$ cat config.mk
export PLATFORM = asap7
export DESIGN_NAME = ikaopll_lfo_apply
export DESIGN_NICKNAME = d
export VERILOG_FILES = /design/src/rtl/ikaopll_pkg.sv /design/src/rtl/ikaopll_lfo_apply_pm.sv /design/src/rtl/ikaopll_lfo_apply.sv
export SDC_FILE = /design/constraint.sdc
export NUM_CORES = 1
export LEC_CHECK = 0
export BUFFER_PORTS_ARGS = -buffer_cell BUFx2_ASAP7_75t_R
export CAP_MARGIN = 20
export CORE_MARGIN = 1
export CORE_UTILIZATION = 55
export CORNER = TC
export CTS_BUF_LIST = BUFx8_ASAP7_75t_R
export CTS_CLUSTER_DIAMETER = 15
export DETAILED_ROUTE_END_ITERATION = 7
export PLACE_DENSITY = 0.78
export REMOVE_ABC_BUFFERS = 1
export SLEW_MARGIN = 10
export SYNTH_ARGS = -nofsm -noshare
export SYNTH_HDL_FRONTEND = slang
export SYNTH_SLANG_ARGS = --single-unit
$ cat constraint.sdc
# times in ps, capacitances in fF
create_clock -name i_EMUCLK -period 940 [get_ports i_EMUCLK]
set_input_delay 141 -clock i_EMUCLK [delete_from_list [all_inputs] [get_ports i_EMUCLK]]
set_output_delay 141 -clock i_EMUCLK [all_outputs]
set_load 1 [all_outputs]
$ cat src/rtl/ikaopll_pkg.sv
// Shared constants and helper types for the IKAOPLL LFO-apply slice.
// Contents:
//   SLOT_COUNT              - operator slots per sample cycle (18)
//   FNUM_W/ATTEN_W/PHINC_W  - operand and result widths
//   slot_t                  - slot counter type
//   am_stage_t              - first-stage AM pipeline payload
//   sat_atten()             - clamp an attenuation sum to the 7-bit range
package ikaopll_pkg;

    localparam int unsigned SLOT_COUNT = 18;
    localparam int unsigned SLOT_W     = 5;
    localparam int unsigned FNUM_W     = 9;
    localparam int unsigned BLOCK_W    = 3;
    localparam int unsigned LFO_W      = 8;
    localparam int unsigned ATTEN_W    = 7;
    localparam int unsigned PHINC_W    = 16;
    // Doubled F-number: {fnum, 1'b0}.
    localparam int unsigned FREQ_W     = FNUM_W + 1;
    // Signed working width of the PM product and the modulated frequency.
    localparam int unsigned PM_W       = 12;
    // Only LFA[7:3] contributes to tremolo.
    localparam int unsigned AM_W       = 5;

    typedef logic [SLOT_W-1:0] slot_t;

    typedef struct packed {
        logic               vld;
        logic [ATTEN_W-1:0] atten;
    } am_stage_t;

    // The sum is at most 127 + 31, so the MSB alone flags overflow.
    function automatic logic [ATTEN_W-1:0] sat_atten(input logic [ATTEN_W:0] sum);
        sat_atten = sum[ATTEN_W] ? {ATTEN_W{1'b1}} : sum[ATTEN_W-1:0];
    endfunction

endpackage

$ cat src/rtl/ikaopll_lfo_apply_pm.sv
// Vibrato (phase modulation) datapath: multiply, saturate, block shift.
// Two registered stages advance only when en_i is high.
// Ports:
//   clk_i, rst_ni - clock, asynchronous active-low reset
//   en_i          - stage advance enable
//   fnum_i        - slot F-number (9 bits)
//   block_i       - slot octave block (3 bits)
//   pm_en_i       - slot vibrato enable
//   lfp_i         - LFO vibrato value, two's complement
//   phinc_o       - registered modulated phase increment (16 bits)
module ikaopll_lfo_apply_pm
    import ikaopll_pkg::*;
(
    input  logic               clk_i,
    input  logic               rst_ni,
    input  logic               en_i,
    input  logic [FNUM_W-1:0]  fnum_i,
    input  logic [BLOCK_W-1:0] block_i,
    input  logic               pm_en_i,
    input  logic [LFO_W-1:0]   lfp_i,
    output logic [PHINC_W-1:0] phinc_o
);

    logic signed [PM_W-1:0] pm_prod;
    logic signed [PM_W-1:0] pm_delta;
    logic signed [PM_W-1:0] freq_sum;
    logic [FREQ_W-1:0]      freq10_d, freq10_q;
    logic [BLOCK_W-1:0]     block_q;
    logic [PHINC_W:0]       freq_shl;
    logic [PHINC_W-1:0]     phinc_d, phinc_q;
    logic                   unused_shl_lsb;

    always_comb begin
        // Top three F-number bits (unsigned) times the signed LFO value.
        pm_prod = $signed({{(PM_W-3){1'b0}}, fnum_i[FNUM_W-1 -: 3]})
                * $signed({{(PM_W-LFO_W){lfp_i[LFO_W-1]}}, lfp_i});
        // Kept as a plain signed assignment so the shift stays arithmetic.
        pm_delta = pm_prod >>> 3;
        if (!pm_en_i) begin
            pm_delta = '0;
        end

        freq_sum = $signed({{(PM_W-FREQ_W){1'b0}}, fnum_i, 1'b0}) + pm_delta;

        // Range is -112..1133: sign bit means underflow, bit 10 means overflow.
        if (freq_sum[PM_W-1]) begin
            freq10_d = '0;
        end else if (|freq_sum[PM_W-2:FREQ_W]) begin
            freq10_d = {FREQ_W{1'b1}};
        end else begin
            freq10_d = freq_sum[FREQ_W-1:0];
        end

        freq_shl = {{(PHINC_W+1-FREQ_W){1'b0}}, freq10_q} << block_q;
        phinc_d  = freq_shl[PHINC_W:1];
    end

    assign unused_shl_lsb = freq_shl[0];

    always_ff @(posedge clk_i or negedge rst_ni) begin
        if (!rst_ni) begin
            freq10_q <= '0;
            block_q  <= '0;
            phinc_q  <= '0;
        end else if (en_i) begin
            freq10_q <= freq10_d;
            block_q  <= block_i;
            phinc_q  <= phinc_d;
        end
    end

    assign phinc_o = phinc_q;

endmodule

$ cat src/rtl/ikaopll_lfo_apply.sv
// Applies the LFO vibrato and tremolo values to the per-slot operands.
// Tracks the slot position, holds the LFO values for a whole 18-slot cycle,
// and delivers results through a 2-stage pipeline gated by the phi1 enable.
// Optional feature: define IKAOPLL_LFO_APPLY_SLOTNUM_EN to add o_DBG_SLOT.
// Ports:
//   i_EMUCLK       - master clock, rising edge
//   i_MRST_n       - asynchronous active-low reset
//   i_phi1_NCEN_n  - active-low clock enable
//   i_CYCLE_00     - marks the enabled cycle carrying slot 0
//   i_LFP / i_LFA  - LFO vibrato (signed) / tremolo (unsigned) values
//   i_FNUM, i_BLOCK, i_PM_EN, i_AM_EN, i_EG_ATTEN - current slot operands
//   o_PHINC        - modulated phase increment
//   o_ATTEN        - tremolo-applied attenuation
//   o_DBG_SLOT     - slot number aligned with outputs (optional)
//   o_VLD_SLOT0    - outputs belong to slot 0
module ikaopll_lfo_apply
    import ikaopll_pkg::*;
(
    input  logic               i_EMUCLK,
    input  logic               i_MRST_n,
    input  logic               i_phi1_NCEN_n,
    input  logic               i_CYCLE_00,
    input  logic [LFO_W-1:0]   i_LFP,
    input  logic [LFO_W-1:0]   i_LFA,
    input  logic [FNUM_W-1:0]  i_FNUM,
    input  logic [BLOCK_W-1:0] i_BLOCK,
    input  logic               i_PM_EN,
    input  logic               i_AM_EN,
    input  logic [ATTEN_W-1:0] i_EG_ATTEN,
    output logic [PHINC_W-1:0] o_PHINC,
    output logic [ATTEN_W-1:0] o_ATTEN,
`ifdef IKAOPLL_LFO_APPLY_SLOTNUM_EN
    output logic [SLOT_W-1:0]  o_DBG_SLOT,
`endif
    output logic               o_VLD_SLOT0
);

    localparam slot_t SlotLast = slot_t'(SLOT_COUNT - 1);

    logic               en;
    slot_t              slot_cnt_d, slot_cnt_q;
    logic [LFO_W-1:0]   lfp_q, lfp_eff;
    logic [AM_W-1:0]    lfa_q, lfa_eff, am_add;
    logic [ATTEN_W:0]   am_sum;
    am_stage_t          am_s1_d, am_s1_q;
    logic [ATTEN_W-1:0] atten_q;
    logic               vld_q;
    logic               unused_lfa_lsb;

    assign en = ~i_phi1_NCEN_n;

    // slot_cnt_q is the slot number of the current cycle unless i_CYCLE_00
    // overrides it; a slot-0 marker always resynchronises the count.
    always_comb begin
        if (i_CYCLE_00) begin
            slot_cnt_d = slot_t'(1);
        end else if (slot_cnt_q >= SlotLast) begin
            slot_cnt_d = '0;
        end else begin
            slot_cnt_d = slot_cnt_q + slot_t'(1);
        end
    end

    // Write-through: the slot-0 cycle already uses the freshly presented LFO values.
    always_comb begin
        lfp_eff = i_CYCLE_00 ? i_LFP : lfp_q;
        lfa_eff = i_CYCLE_00 ? i_LFA[LFO_W-1 -: AM_W] : lfa_q;
        am_add  = i_AM_EN ? lfa_eff : '0;
        am_sum  = {1'b0, i_EG_ATTEN} + {{(ATTEN_W+1-AM_W){1'b0}}, am_add};
        am_s1_d.vld   = i_CYCLE_00;
        am_s1_d.atten = sat_atten(am_sum);
    end

    assign unused_lfa_lsb = ^i_LFA[LFO_W-AM_W-1:0];

    always_ff @(posedge i_EMUCLK or negedge i_MRST_n) begin
        if (!i_MRST_n) begin
            slot_cnt_q <= '0;
            lfp_q      <= '0;
            lfa_q      <= '0;
            am_s1_q    <= '0;
            atten_q    <= '0;
            vld_q      <= 1'b0;
        end else if (en) begin
            slot_cnt_q <= slot_cnt_d;
            if (i_CYCLE_00) begin
                lfp_q <= i_LFP;
                lfa_q <= i_LFA[LFO_W-1 -: AM_W];
            end
            am_s1_q <= am_s1_d;
            atten_q <= am_s1_q.atten;
            vld_q   <= am_s1_q.vld;
        end
    end

    ikaopll_lfo_apply_pm u_pm (
        .clk_i   (i_EMUCLK),
        .rst_ni  (i_MRST_n),
        .en_i    (en),
        .fnum_i  (i_FNUM),
        .block_i (i_BLOCK),
        .pm_en_i (i_PM_EN),
        .lfp_i   (lfp_eff),
        .phinc_o (o_PHINC)
    );

    assign o_ATTEN     = atten_q;
    assign o_VLD_SLOT0 = vld_q;

`ifdef IKAOPLL_LFO_APPLY_SLOTNUM_EN
    slot_t slot_cur;
    slot_t dbg_s1_q, dbg_s2_q;

    assign slot_cur = i_CYCLE_00 ? '0 : slot_cnt_q;

    always_ff @(posedge i_EMUCLK or negedge i_MRST_n) begin
        if (!i_MRST_n) begin
            dbg_s1_q <= '0;
            dbg_s2_q <= '0;
        end else if (en) begin
            dbg_s1_q <= slot_cur;
            dbg_s2_q <= dbg_s1_q;
        end
    end

    assign o_DBG_SLOT = dbg_s2_q;
`endif

endmodule

# Word level (Yosys, flattened, before mapping)
# Cells that the tools add are included.
op_classes:
  n_addsub: 2
  multipliers: 1
  shifts: 1
  mux: 7
ops:
  columns: ["op", "count"]
  rows:
  - ["10-bit 2-to-1 mux", 2]
  - ["10-bit by 3-bit << shifter with 17-bit output", 1]
  - ["11-bit by 12-bit adder with 12-bit output", 1]
  - ["4-bit by 8-bit multiplier with 12-bit output", 1]
  - ["12-bit 2-to-1 mux", 1]
  - ["5-bit 2-to-1 mux", 2]
  - ["7-bit by 5-bit adder with 8-bit output", 1]
  - ["8-bit 2-to-1 mux", 1]
  - ["7-bit 2-to-1 mux", 1]
totals:
  register_bits: 58
  input_bits: 41
  out_inout_bits: 24

# Depth between registers and ports, before layout
# Gate-level depths: netlist of the first run.
logic_depth:
  ltp_word: 6
  depth_mapped: 24
  ltp_nobuf: 20

# Hierarchy
# A second synthesis of the first run with hierarchy kept.
hier_totals:
  hier_cells: 521
  hier_area_um2: 69.357
modules_own_cells:
  columns: ["mod", "instances", "cells_each", "area_per_inst_um2", "seq_area_each_um2"]
  rows:
  - ["ikaopll_lfo_apply_pm", 1, 344, 43.405, 10.993]
  - ["ikaopll_lfo_apply", 1, 177, 25.952, 10.993]

# Worst setup path after synthesis of the first run
# No wires, ideal clock.
synth_timing:
  path_kind: "input -> register"
  start: "in i_CYCLE_00"
  end: "reg u_pm.freq10_q[9]"
  setup_ps: 18.8
  arrival_time_ps: 768.0
  t_required_ps: 921.2
  setup_slack_ps: 153.3
  cell_stages: 23
  n_path_buf: 4
  cell_sequence: "BUFx6f BUFx3 BUFx2 OAI21x1 AND2x2 AND3x1 FAx1 BUFx2 AND2x2 OR3x1 AO221x1 AND4x1 OR3x1 FAx1 INVx1 OA31x2 NOR2x1 AO31x2 MAJx2 MAJx2 OR5x1 AND3x1 OA21x2"
synth_via:
  elab_chain_len: 6
synth_rtl:
  columns: ["element", "line", "text"]
  rows:
  - ["start: declaration", "ikaopll_lfo_apply.sv:22", "input logic i_CYCLE_00,"]
  - ["8-bit 2-to-1 mux *", null, null]
  - ["4-bit by 8-bit multiplier with 12-bit output *", "ikaopll_lfo_apply_pm.sv:36", "* $signed({{(PM_W-LFO_W){lfp_i[LFO_W-1]}}, lfp_i});"]
  - ["12-bit 2-to-1 mux *", "ikaopll_lfo_apply_pm.sv:39", "if (!pm_en_i) begin"]
  - ["11-bit by 12-bit adder with 12-bit output *", "ikaopll_lfo_apply_pm.sv:43", "freq_sum = $signed({{(PM_W-FREQ_W){1'b0}}, fnum_i, 1'b0}) + pm_delta;"]
  - ["10-bit 2-to-1 mux", "ikaopll_lfo_apply_pm.sv:48", "end else if (|freq_sum[PM_W-2:FREQ_W]) begin"]
  - ["10-bit 2-to-1 mux *", "ikaopll_lfo_apply_pm.sv:46", "if (freq_sum[PM_W-1]) begin"]
  - ["end signal: assignment", "ikaopll_lfo_apply_pm.sv:66", "freq10_q <= freq10_d;"]
  - ["end: declaration", "ikaopll_lfo_apply_pm.sv:27", "logic [FREQ_W-1:0] freq10_d, freq10_q;"]
# Mark *: on every way between the ends. The rest lies on a longest branch, timed or not.
# A chain may end at the register's enable or synchronous reset.

# Worst setup path after layout of the first run
# Same ends and word-level chain as after synthesis.

==> out/metrics.cfg, run 1 <==
[outcome]
run_status = finished, final reports clean

[synth]
ys.warnings.count = 1
syn_avg_cell_area_um2 = 0.1282
synth_top_cell_area_share = 0.3211
synthTopCellsByCount = 63 x AO21x1, 59 x INVx1, 58 x DFFASRHQNx1
synth_seq_cells = 58
syn_area_um2 = 68.47
synth_area_leaders = DFFASRHQNx1 32%, AO21x1 8.0%, NAND2x1 6.5%
synth_cell_types = 40
seq_area_frac_synth = 0.3211
async_flop_share = 1.000
synth.largest_area_cell = DFFASRHQNx1
synthCells = 534
ys.flop_type = DFFASRHQNx1
yosysMostFrequentCell = AO21x1

[route]
antenna_left = 0
avgViaCountPerCell = 6.817
num_vias = 4908
m2_length_um = 425
routed.top_layer = M5
drt-pass1-iter-count = 4
wl_per_cell_um = 1.650
drtIter0Drc = 113
m3_length_um = 627
m4WireLength_um = 92
wl_um = 1188
remaining_drc_errors = 0

[cts]
clockBufferDepth = 2
cts_buffers = 9
postCtsSetupBuffers = 0
clk_pin_slew_ps = 15
ctsRootBufferMaster = BUFx8
cts_tree = built
clk_latency_ps = 53
cts.repair.resized = 0
ctsHtreeMaxLevel = 3
cts_sinks = 58
ctsHoldBuffers = 0

[setup_path]
cp-start-kind = input pin
critical_path_buf_inv_count = 2
critical-path-slowest-cell = FAx1
cp_cell_sequence = BUFx2, NAND2x1, OAI21x1, AND2x2, AND2x2, FAx1, XOR2x2, AND5x1, OA21x2, OR3x1, FAx1, INVx1, OA31x2, NOR2x1, AO31x2, MAJx2, MAJx2, OR5x1, AND3x1, OA21x2
crit_required_ps = 985
max_stage_delay_ps = 144
critPathTopFamily = simple AND/OR/NAND/NOR gates
crit_type = in -> reg
cp-end-kind = flop
crit_arrival_ps = 884
worstPathMaxFanout = 28

[layout]
diodes = 0
final_core_util = 0.6311
syn_to_final_growth_pct = 13.50
fin_area_um2 = 77.71
drive_gt1_frac = 0.3307
fin_nets = 685
fin_cells = 720
fillers = 695

[power]
intPower_w = 0.0001730
p_sw_w = 0.00009501
cellPowerDensity_nw_per_um2 = 3450
pwr-share-comb = 0.419
peakVddDrop_mv = 1.889
switching_share = 0.3544
p_seq_frac = 0.330
leakage_nw = 52.03
clock_power_share = 0.251

[sta]
fmax_mhz = 1192
layout_setup_ws_ps = 101.0
setup_viol = 0
slew_violations = 0
fin_skew_ps = 3.442
worst_slew_pin_slew_ps = 226.3
period_share = 0.8926
hold_viol = 0
rsz0062_at_grt = no
setup_tns_ps = 0
period_minus_slack_ps = 839.0
slew_headroom = 0.2929

[floorplanning]
design.portCount = 65
core_area_um2 = 123.1
die_w_um = 13.16
start_util = 0.5560
fp.dieArea_um2 = 173.1
fp-row-count = 41
die_h_um = 13.16

[placement]
finalWeightedCongestion = 0.5388
port_buffers = 61
dp_slack_ps = 38.72
place_inst = 704
place_area_um2 = 75.57
dp_hpwl_um = 916.8

[global_routing]
grt_pass1_wl_um = 2012
grt_usage = 0.08566
grt_pass1_vias = 4713
grt_max_degree = 59
grt_overflow = 0

[worst_hold_path]
hp-class = reg -> reg

[job]
max_cap_violations = 0

[path summary, 6_finish.rpt]
check	from	to	slack (ps)	depth (start not counted)
min	u_pm.phinc_o[14]	u_pm.phinc_o[14]	56	1
min reg2reg	u_pm.phinc_o[14]	u_pm.phinc_o[14]	56	1
min in group asynchronous	i_MRST_n	lfa_q[0]	127	2
max in group asynchronous	i_MRST_n	u_pm.phinc_o[0]	765	2
max	i_CYCLE_00	u_pm.freq10_q[9]	101	20
max reg2reg	lfp_q[3]	u_pm.freq10_q[9]	193	19
[area by class of cell]
class                   count  area (µm²)  area share
clock buffers              10       1.750     0.02251
tie cells                  58       2.537     0.03265
repair buffers             64       4.709     0.06060
well taps                  82       2.391     0.03077
multi-input cells         383       41.36      0.5323
inverters                  59       2.581     0.03321
flip-flops and latches     58       21.99      0.2829
clock inverters             6      0.3937    0.005066
[cells in the final DEF (no fill, tap or decap), types with 9 or more instances in the layout]
cell type / netlist / final
TIEHIx1: 1 / 58
AND3x1: 14 / 14
OAI21x1: 9 / 9
OA211x2: 17 / 17
NAND2x1: 51 / 51
OR3x1: 9 / 9
AND2x2: 34 / 34
OA21x2: 31 / 31
DFFASRHQNx1: 58 / 58
AO21x1: 63 / 63
XNOR2x2: 17 / 17
OR2x2: 15 / 15
BUFx8: 0 / 10
BUFx2: 31 / 61
OR4x1: 9 / 9
AOI22x1: 12 / 12
FAx1: 11 / 11
INVx1: 59 / 60
NOR2x1: 28 / 28
[routing by layer]
| metal | up-vias | global-route usage |
|---|---|---|
| M1 | 1954 | - |
| M2 | 2662 | 0.1862 |
| M3 | 246 | 0.1818 |
| M4 | 46 | 0.02203 |
| M5 | 0 | 0.02779 |
| M6 | 0 | 0 |
| M7 | - | 0 |
[metrics by stage]
| stage | power [W] | hold WS [ps] |
|---|---|---|
| floorplan | 0.0001798 | 54.76 |
| global placement | 0.0002005 | 56.62 |
| detailed placement | 0.0002023 | 57.18 |
| CTS | 0.0002693 | 56.90 |
| global route | 0.0002786 | 58.94 |
| finish | 0.0002681 | 56.41 |
[flip-flops by register name (all words and copies together), names as in the netlist]
| register | count |
|---|---|
| lfa_q | 5 |
| lfp_q | 8 |
| o_ATTEN | 7 |
| u_pm.freq10_q | 10 |
| o_VLD_SLOT0 | 1 |
| am_s1_q | 8 |
| u_pm.block_q | 3 |
| u_pm.phinc_o | 16 |
[worst register-to-register path, stage delays in order, from the launching register on]
cell         delay, ps
DFFASRHQNx1         65
NOR2x1              16
AO21x1              30
AND2x2              25
XOR2x2              37
FAx1               144
XOR2x2              64
AND5x1              43
OA21x2              27
OR3x1               23
FAx1                29
INVx1               17
OA31x2              34
NOR2x1              12
AO31x2              24
MAJx2               29
MAJx2               33
OR5x1               48
AND3x1              18
OA21x2              23
[kinds of logic after synthesis]
logic type / share of synthesized area
XOR/XNOR: 0.05622
buffers and inverters: 0.07411
adder cells (fa/ha/maj): 0.03854
AND/OR/NAND/NOR: 0.2370
AO/OA/AOI/OAI: 0.2724
flip-flops: 0.3211
other: 0.0006388
[power by group through the flow]
stage               registers, W  logic (W)  clock network [W]
floorplan              0.0000885  0.0000912                  0
global placement       0.0000897   0.000111                  0
detailed placement     0.0000899   0.000112                  0
CTS                    0.0000886   0.000113          0.0000681
global route           0.0000894   0.000119          0.0000706
finish                 0.0000885   0.000112          0.0000672
(Power assumes the default switching activity.)
==> inputs of run 2 (changes only) <==
ABC_AREA = 1   (was default)
==> run 2 against run 1 <==
Net effect: non-clock buffer count fell by 3; critical endpoint is now u_pm.freq10_q[8]; sequential cell count stayed put; utilization increased by 2.1 points; largest cell class unchanged; power fell by 3.6%; worst setup slack better by 140 ps; sequential power about the same.
==> out/metrics.cfg, run 2 <==
[outcome]
run_status = finished, final reports clean

[global_routing]
grt_pass1_vias = 4221
grt_usage = 0.08304
grt_pass1_wl_um = 1825
grt_max_degree = 59
grt_overflow = 0

[floorplanning]
core_area_um2 = 113.7
die_w_um = 12.84
die_h_um = 12.84
fp-row-count = 39
fp.dieArea_um2 = 164.9
start_util = 0.5685
design.portCount = 65

[worst_hold_path]
hp-class = reg -> reg
worstHoldStart = am_s1_q[7]
hold_depth = 1
min_to = am_s1_q[7]

[sta]
worst_hold_slack_ps = 59.09
slew_headroom = 0.2018
period_minus_slack_ps = 697.8
setup_tns_ps = 0
period_share = 0.7423
fin_skew_ps = 3.003
hold_viol = 0
rsz0062_at_grt = no
slew_violations = 0
worst_slew_pin_slew_ps = 255.4
setup_viol = 0
fmax_mhz = 1433

[cts]
ctsRootBufferMaster = BUFx8
postCtsSetupBuffers = 0
ctsHoldBuffers = 0
ctsHtreeMaxLevel = 3
cts_sinks = 58
clk_pin_slew_ps = 14
cts_tree = built
clk_latency_ps = 52
cts.repair.resized = 0
cts_buffers = 9
clockBufferDepth = 2

[route]
antenna_left = 0
drtIter0Drc = 45
wl_per_cell_um = 1.498
drt-pass1-iter-count = 2
avgViaCountPerCell = 6.109
wl_um = 1044
remaining_drc_errors = 0
num_vias = 4258

[power]
peakVddDrop_mv = 2.539
leakage_nw = 47.18
cellPowerDensity_nw_per_um2 = 3485
power_w = 0.0002583

[setup_path]
cp-start-kind = input pin
ff2ff_path_depth = 20
r2r-end = u_pm.freq10_q[8]
cp-end-kind = flop
worstPathMaxFanout = 24
critical-path-slowest-cell = FAx1
max_stage_delay_ps = 58
r2r-start = lfp_q[2]
crit_type = in -> reg
critPathTopFamily = simple AND/OR/NAND/NOR gates
cp_common_cell = AOI21x1
crit_arrival_ps = 740
crit_required_ps = 982
critical_path_buf_inv_count = 2
cp_cell_sequence = BUFx2, OR2x2, NAND2x1, NAND2x1, XOR2x2, FAx1, NOR2x1, NOR2x1, NAND2x1, AO21x1, XNOR2x2, NAND2x1, NOR2x1, AOI21x1, AOI21x1, NAND3x1, AOI21x1, AOI21x1, INVx2, AOI21x1, AOI21x1
rrSetupSlack_ps = 338

[layout]
diodes = 0
final_common_cell = INVx1
drive_gt1_frac = 0.2633
fin_cells = 697
most-common-layout-cells = 75 x INVx1, 72 x NOR2x1, 61 x BUFx2, 58 x DFFASRHQNx1, 58 x TIEHIx1
largest_register_ffs = 16
final_core_util = 0.6517
syn_to_final_growth_pct = 14.64
fin_nets = 666

[synth]
seq_area_frac_synth = 0.3401
synthTopCellsByCount = 74 x INVx1, 72 x NOR2x1, 58 x DFFASRHQNx1
ys.flop_type = DFFASRHQNx1
syn_avg_cell_area_um2 = 0.1278
async_flop_share = 1.000
synth_top_cell_area_share = 0.3401
synth_seq_cells = 58
syn_area_um2 = 64.65
synth.largest_area_cell = DFFASRHQNx1
synth_cell_types = 31
synthCells = 506
synth_area_leaders = DFFASRHQNx1 34%, NOR2x1 9.7%, AO21x1 7.2%
yosysMostFrequentCell = INVx1
ys.warnings.count = 1

[placement]
port_buffers = 61
place_inst = 681
finalWeightedCongestion = 0.5281
dp_hpwl_um = 841

[job]
max_cap_violations = 0

-- run 2: cell count changes in the layout (fill, tap and decap cells not counted), sizes merged, moves of 10 or more --
cell and change:
NOR2 +49, AOI21 +27, OA21 -19, INV +18, NAND2 -15, OA211 -15
OAI21 +14, XNOR2 -13, AO21 -11, OR2 -10
-- run 2: how the worst max path moves through the flow --
stage                     cells after the start  slack (ps)        from               end
after global placement                       21         197  i_CYCLE_00  u_pm.freq10_q[8]
after global routing                         21         220  i_CYCLE_00  u_pm.freq10_q[8]
final                                        21         242  i_CYCLE_00  u_pm.freq10_q[8]
after detailed placement                     21         190  i_CYCLE_00  u_pm.freq10_q[9]
after floorplan                              20         306  i_CYCLE_00  u_pm.freq10_q[8]
after CTS                                    21         245  i_CYCLE_00  u_pm.freq10_q[8]
-- run 2: area by class of cell --
type / count / area [µm²]
Clock buffer: 10 / 1.750
Tap cell: 78 / 2.274
Multi-Input combinational cell: 349 / 37.31
Clock inverter: 6 / 0.3937
Sequential cell: 58 / 21.99
Fill cell: 647 / 39.61
Inverter: 77 / 3.412
Tie cell: 58 / 2.537
Timing Repair Buffer: 61 / 4.447
-- run 2: worst reg2reg max path, stage by stage, from the launching register on --
cell and delay (ps):
DFFASRHQNx1 64, OR2x2 32, NAND2x1 19, NAND2x1 18, XOR2x2 41, FAx1 58
NOR2x1 36, NOR2x1 25, NAND2x1 17, AO21x1 26, XNOR2x2 39, NAND2x1 15
NOR2x1 22, AOI21x1 19, AOI21x1 17, NAND3x1 23, AOI21x1 18, AOI21x1 21
INVx2 10, AOI21x1 50, AOI21x1 24
-- run 2: report_power, final --
group / leakage (nW) / total (W) / switching [W] / internal, W
clock network: 2.77 / 0.0000666 / 0.0000287 / 0.0000379
logic: 34.2 / 0.000103 / 0.0000548 / 0.0000484
registers: 10.2 / 0.0000885 / 0.00000986 / 0.0000786
-- run 2: per-layer routing --
metal,GRT usage,up-vias,wire length (µm)
M7,0,-,0
M6,0,2,0
M5,0.02720,2,44
M4,0.03093,42,83
M3,0.1789,147,550
M2,0.1677,2313,365
M1,-,1752,-
-- run 2: per-stage QoR --
stage,setup WS (ps),cell area (µm²)
floorplan,306.1,65.25
global placement,197.2,71.97
detailed placement,190.0,71.97
CTS,244.5,74.11
global route,220.5,74.11
finish,242.2,74.11
-- run 2: logic make-up after synthesis --
logic type,count (synthesis),synth area share
simple gates,172,0.2481
compound gates,147,0.2470
buf+inv,98,0.08209
flops,58,0.3401
xor+xnor,19,0.04736
fa+ha+maj,11,0.03473
other cells,1,0.0006766
==> inputs of run 3 (changes only) <==
CORE_UTILIZATION = 54   (was 55)
PLACE_DENSITY = 0.8   (was 0.78)
clock period = 610 ps   (was 940 ps; I/O delays follow)
==> run 3 against run 2 <==
Net effect: first-iteration DRC count decreased by 2.2%; utilization up 1.7 points; die area rose by 1.6%.
==> out/metrics.cfg, run 3 (synthesis results as in run 2) <==
[outcome]
run_status = finished, final reports clean

[placement]
port_buffers = 61
dp_hpwl_um = 903.9
finalWeightedCongestion = 0.5229
place_area_um2 = 76.55

[floorplanning]
die_w_um = 12.94
fp.dieArea_um2 = 167.5
design.portCount = 65
fp-row-count = 40
die_h_um = 12.94
core_area_um2 = 117.8
start_util = 0.5488

[cts]
ctsRootBufferMaster = BUFx8
ctsHtreeMaxLevel = 3
clk_pin_slew_ps = 14
clockBufferDepth = 2
postCtsSetupBuffers = 0
ctsHoldBuffers = 0
cts.repair.resized = 0
cts_tree = built
clk_latency_ps = 53
cts_buffers = 9
cts_sinks = 58

[sta]
worst_hold_slack_ps = 58.77
setup_viol = 0
fmax_mhz = 1715
rsz0062_at_grt = no
fin_skew_ps = 3.198
period_minus_slack_ps = 583.1
worst_slew_pin_slew_ps = 241.8
setup_tns_ps = 0
hold_viol = 0
period_share = 0.9559
slew_violations = 0
slew_headroom = 0.2443

[route]
drt-pass1-iter-count = 3
drtIter0Drc = 44
antenna_left = 0
remaining_drc_errors = 0
m2_length_um = 374
wl_per_cell_um = 1.463
m4WireLength_um = 80
wl_um = 1097
avgViaCountPerCell = 6.063
num_vias = 4547
m3_length_um = 600

[power]
cellPowerDensity_nw_per_um2 = 5321
leakage_nw = 54.08
peakVddDrop_mv = 3.183
power_w = 0.0004193

[layout]
most-common-layout-cells = 74 x INVx1, 72 x NOR2x1, 61 x BUFx2, 58 x DFFASRHQNx1, 58 x TIEHIx1
final_common_cell = INVx1
syn_to_final_growth_pct = 21.88
fillers = 614
fin_area_um2 = 78.79
largest_register_ffs = 16
diodes = 0
drive_gt1_frac = 0.3209
fin_nets = 717

[global_routing]
grt_pass1_vias = 4502
grt_pass1_wl_um = 1908
grt_overflow = 0
grt_max_degree = 59
grt_usage = 0.08571

[setup_path]
cp_cell_sequence = BUFx2, OR2x2, NAND2x1, NAND2x1, XOR2x2, FAx1, INVx1, FAx1, INVx1, NAND2x1, AO21x1, XNOR2x2, NAND2x1, NOR2x1, AOI21x1, AOI21x1, NAND3x1, AOI21x1, AOI21x1, INVx2, AOI21x1, BUFx6f, AOI21x1
worstPathMaxFanout = 12
crit_type = in -> reg
max_stage_delay_ps = 50
critical-path-slowest-cell = FAx1
cp-start-kind = input pin
cp-end-kind = flop
crit_arrival_ps = 627
crit_required_ps = 654
cp_common_cell = AOI21x1

[job]
max_cap_violations = 0

[worst_hold_path]
hp-class = reg -> reg

==> run 3: changes by cell type in the layout (fill, tap and decap cells not counted), sizes merged <==
cell | previous run | this run
BUF | 71 | 122
==> run 3: path summary, 6_finish.rpt <==
path / from / endpoint / slack, ps / cells past startpoint
worst max-delay path: i_CYCLE_00 / u_pm.freq10_q[5] / 27 / 23
worst min register to register: am_s1_q[6] / am_s1_q[6] / 59 / 1
worst min-delay path: am_s1_q[6] / am_s1_q[6] / 59 / 1
worst max register to register: lfp_q[2] / u_pm.freq10_q[5] / 41 / 22
max in group asynchronous: i_MRST_n / u_pm.freq10_q[1] / 475 / 1
min in group asynchronous: i_MRST_n / o_ATTEN[1] / 90 / 1
==> run 3: critical path: cells and delay by family <==
kind | cells | cell delay, ps
adder cells (fa/ha/maj) | 2 | 73
buffers and inverters | 5 | 110
AND/OR/NAND/NOR | 7 | 144
XOR/XNOR | 2 | 78
AO/OA/AOI/OAI | 7 | 124
==> run 3: area by class of cell <==
type	instances	area (µm²)	area share
multi-input cells	349	37.31	0.4735
flip-flops and latches	58	21.99	0.2791
clock buffers	10	1.750	0.02221
clock inverters	6	0.4957	0.006292
well taps	80	2.333	0.02961
inverters	77	3.412	0.04330
repair buffers	112	8.967	0.1138
tie cells	58	2.537	0.03220
==> run 3: report_power, final <==
part	total [W]	switching [W]	internal, W
sequential	0.000136	0.0000149	0.000121
combinational	0.000176	0.0000885	0.0000877
clock	0.000107	0.0000473	0.0000597
==> run 3: routing by layer <==
metal | vias up | share of wire | track usage
M6 | 0 | 0 | 0
M4 | 46 | 0.073 | 0.02441
M5 | 0 | 0.037 | 0.02669
M2 | 2473 | 0.34 | 0.1728
M7 | - | 0 | 0
M1 | 1855 | - | -
M3 | 173 | 0.55 | 0.1927
==> run 3: through the flow <==
step / instances / utilization / worst slack, ps
floorplan: 542 / - / 25.61
global placement: 734 / 0.6498 / -16.72
detailed placement: 734 / 0.6498 / -23.83
CTS: 750 / 0.6688 / 28.78
global route: 750 / 0.6688 / 4.107
finish: 750 / 0.6688 / 26.93
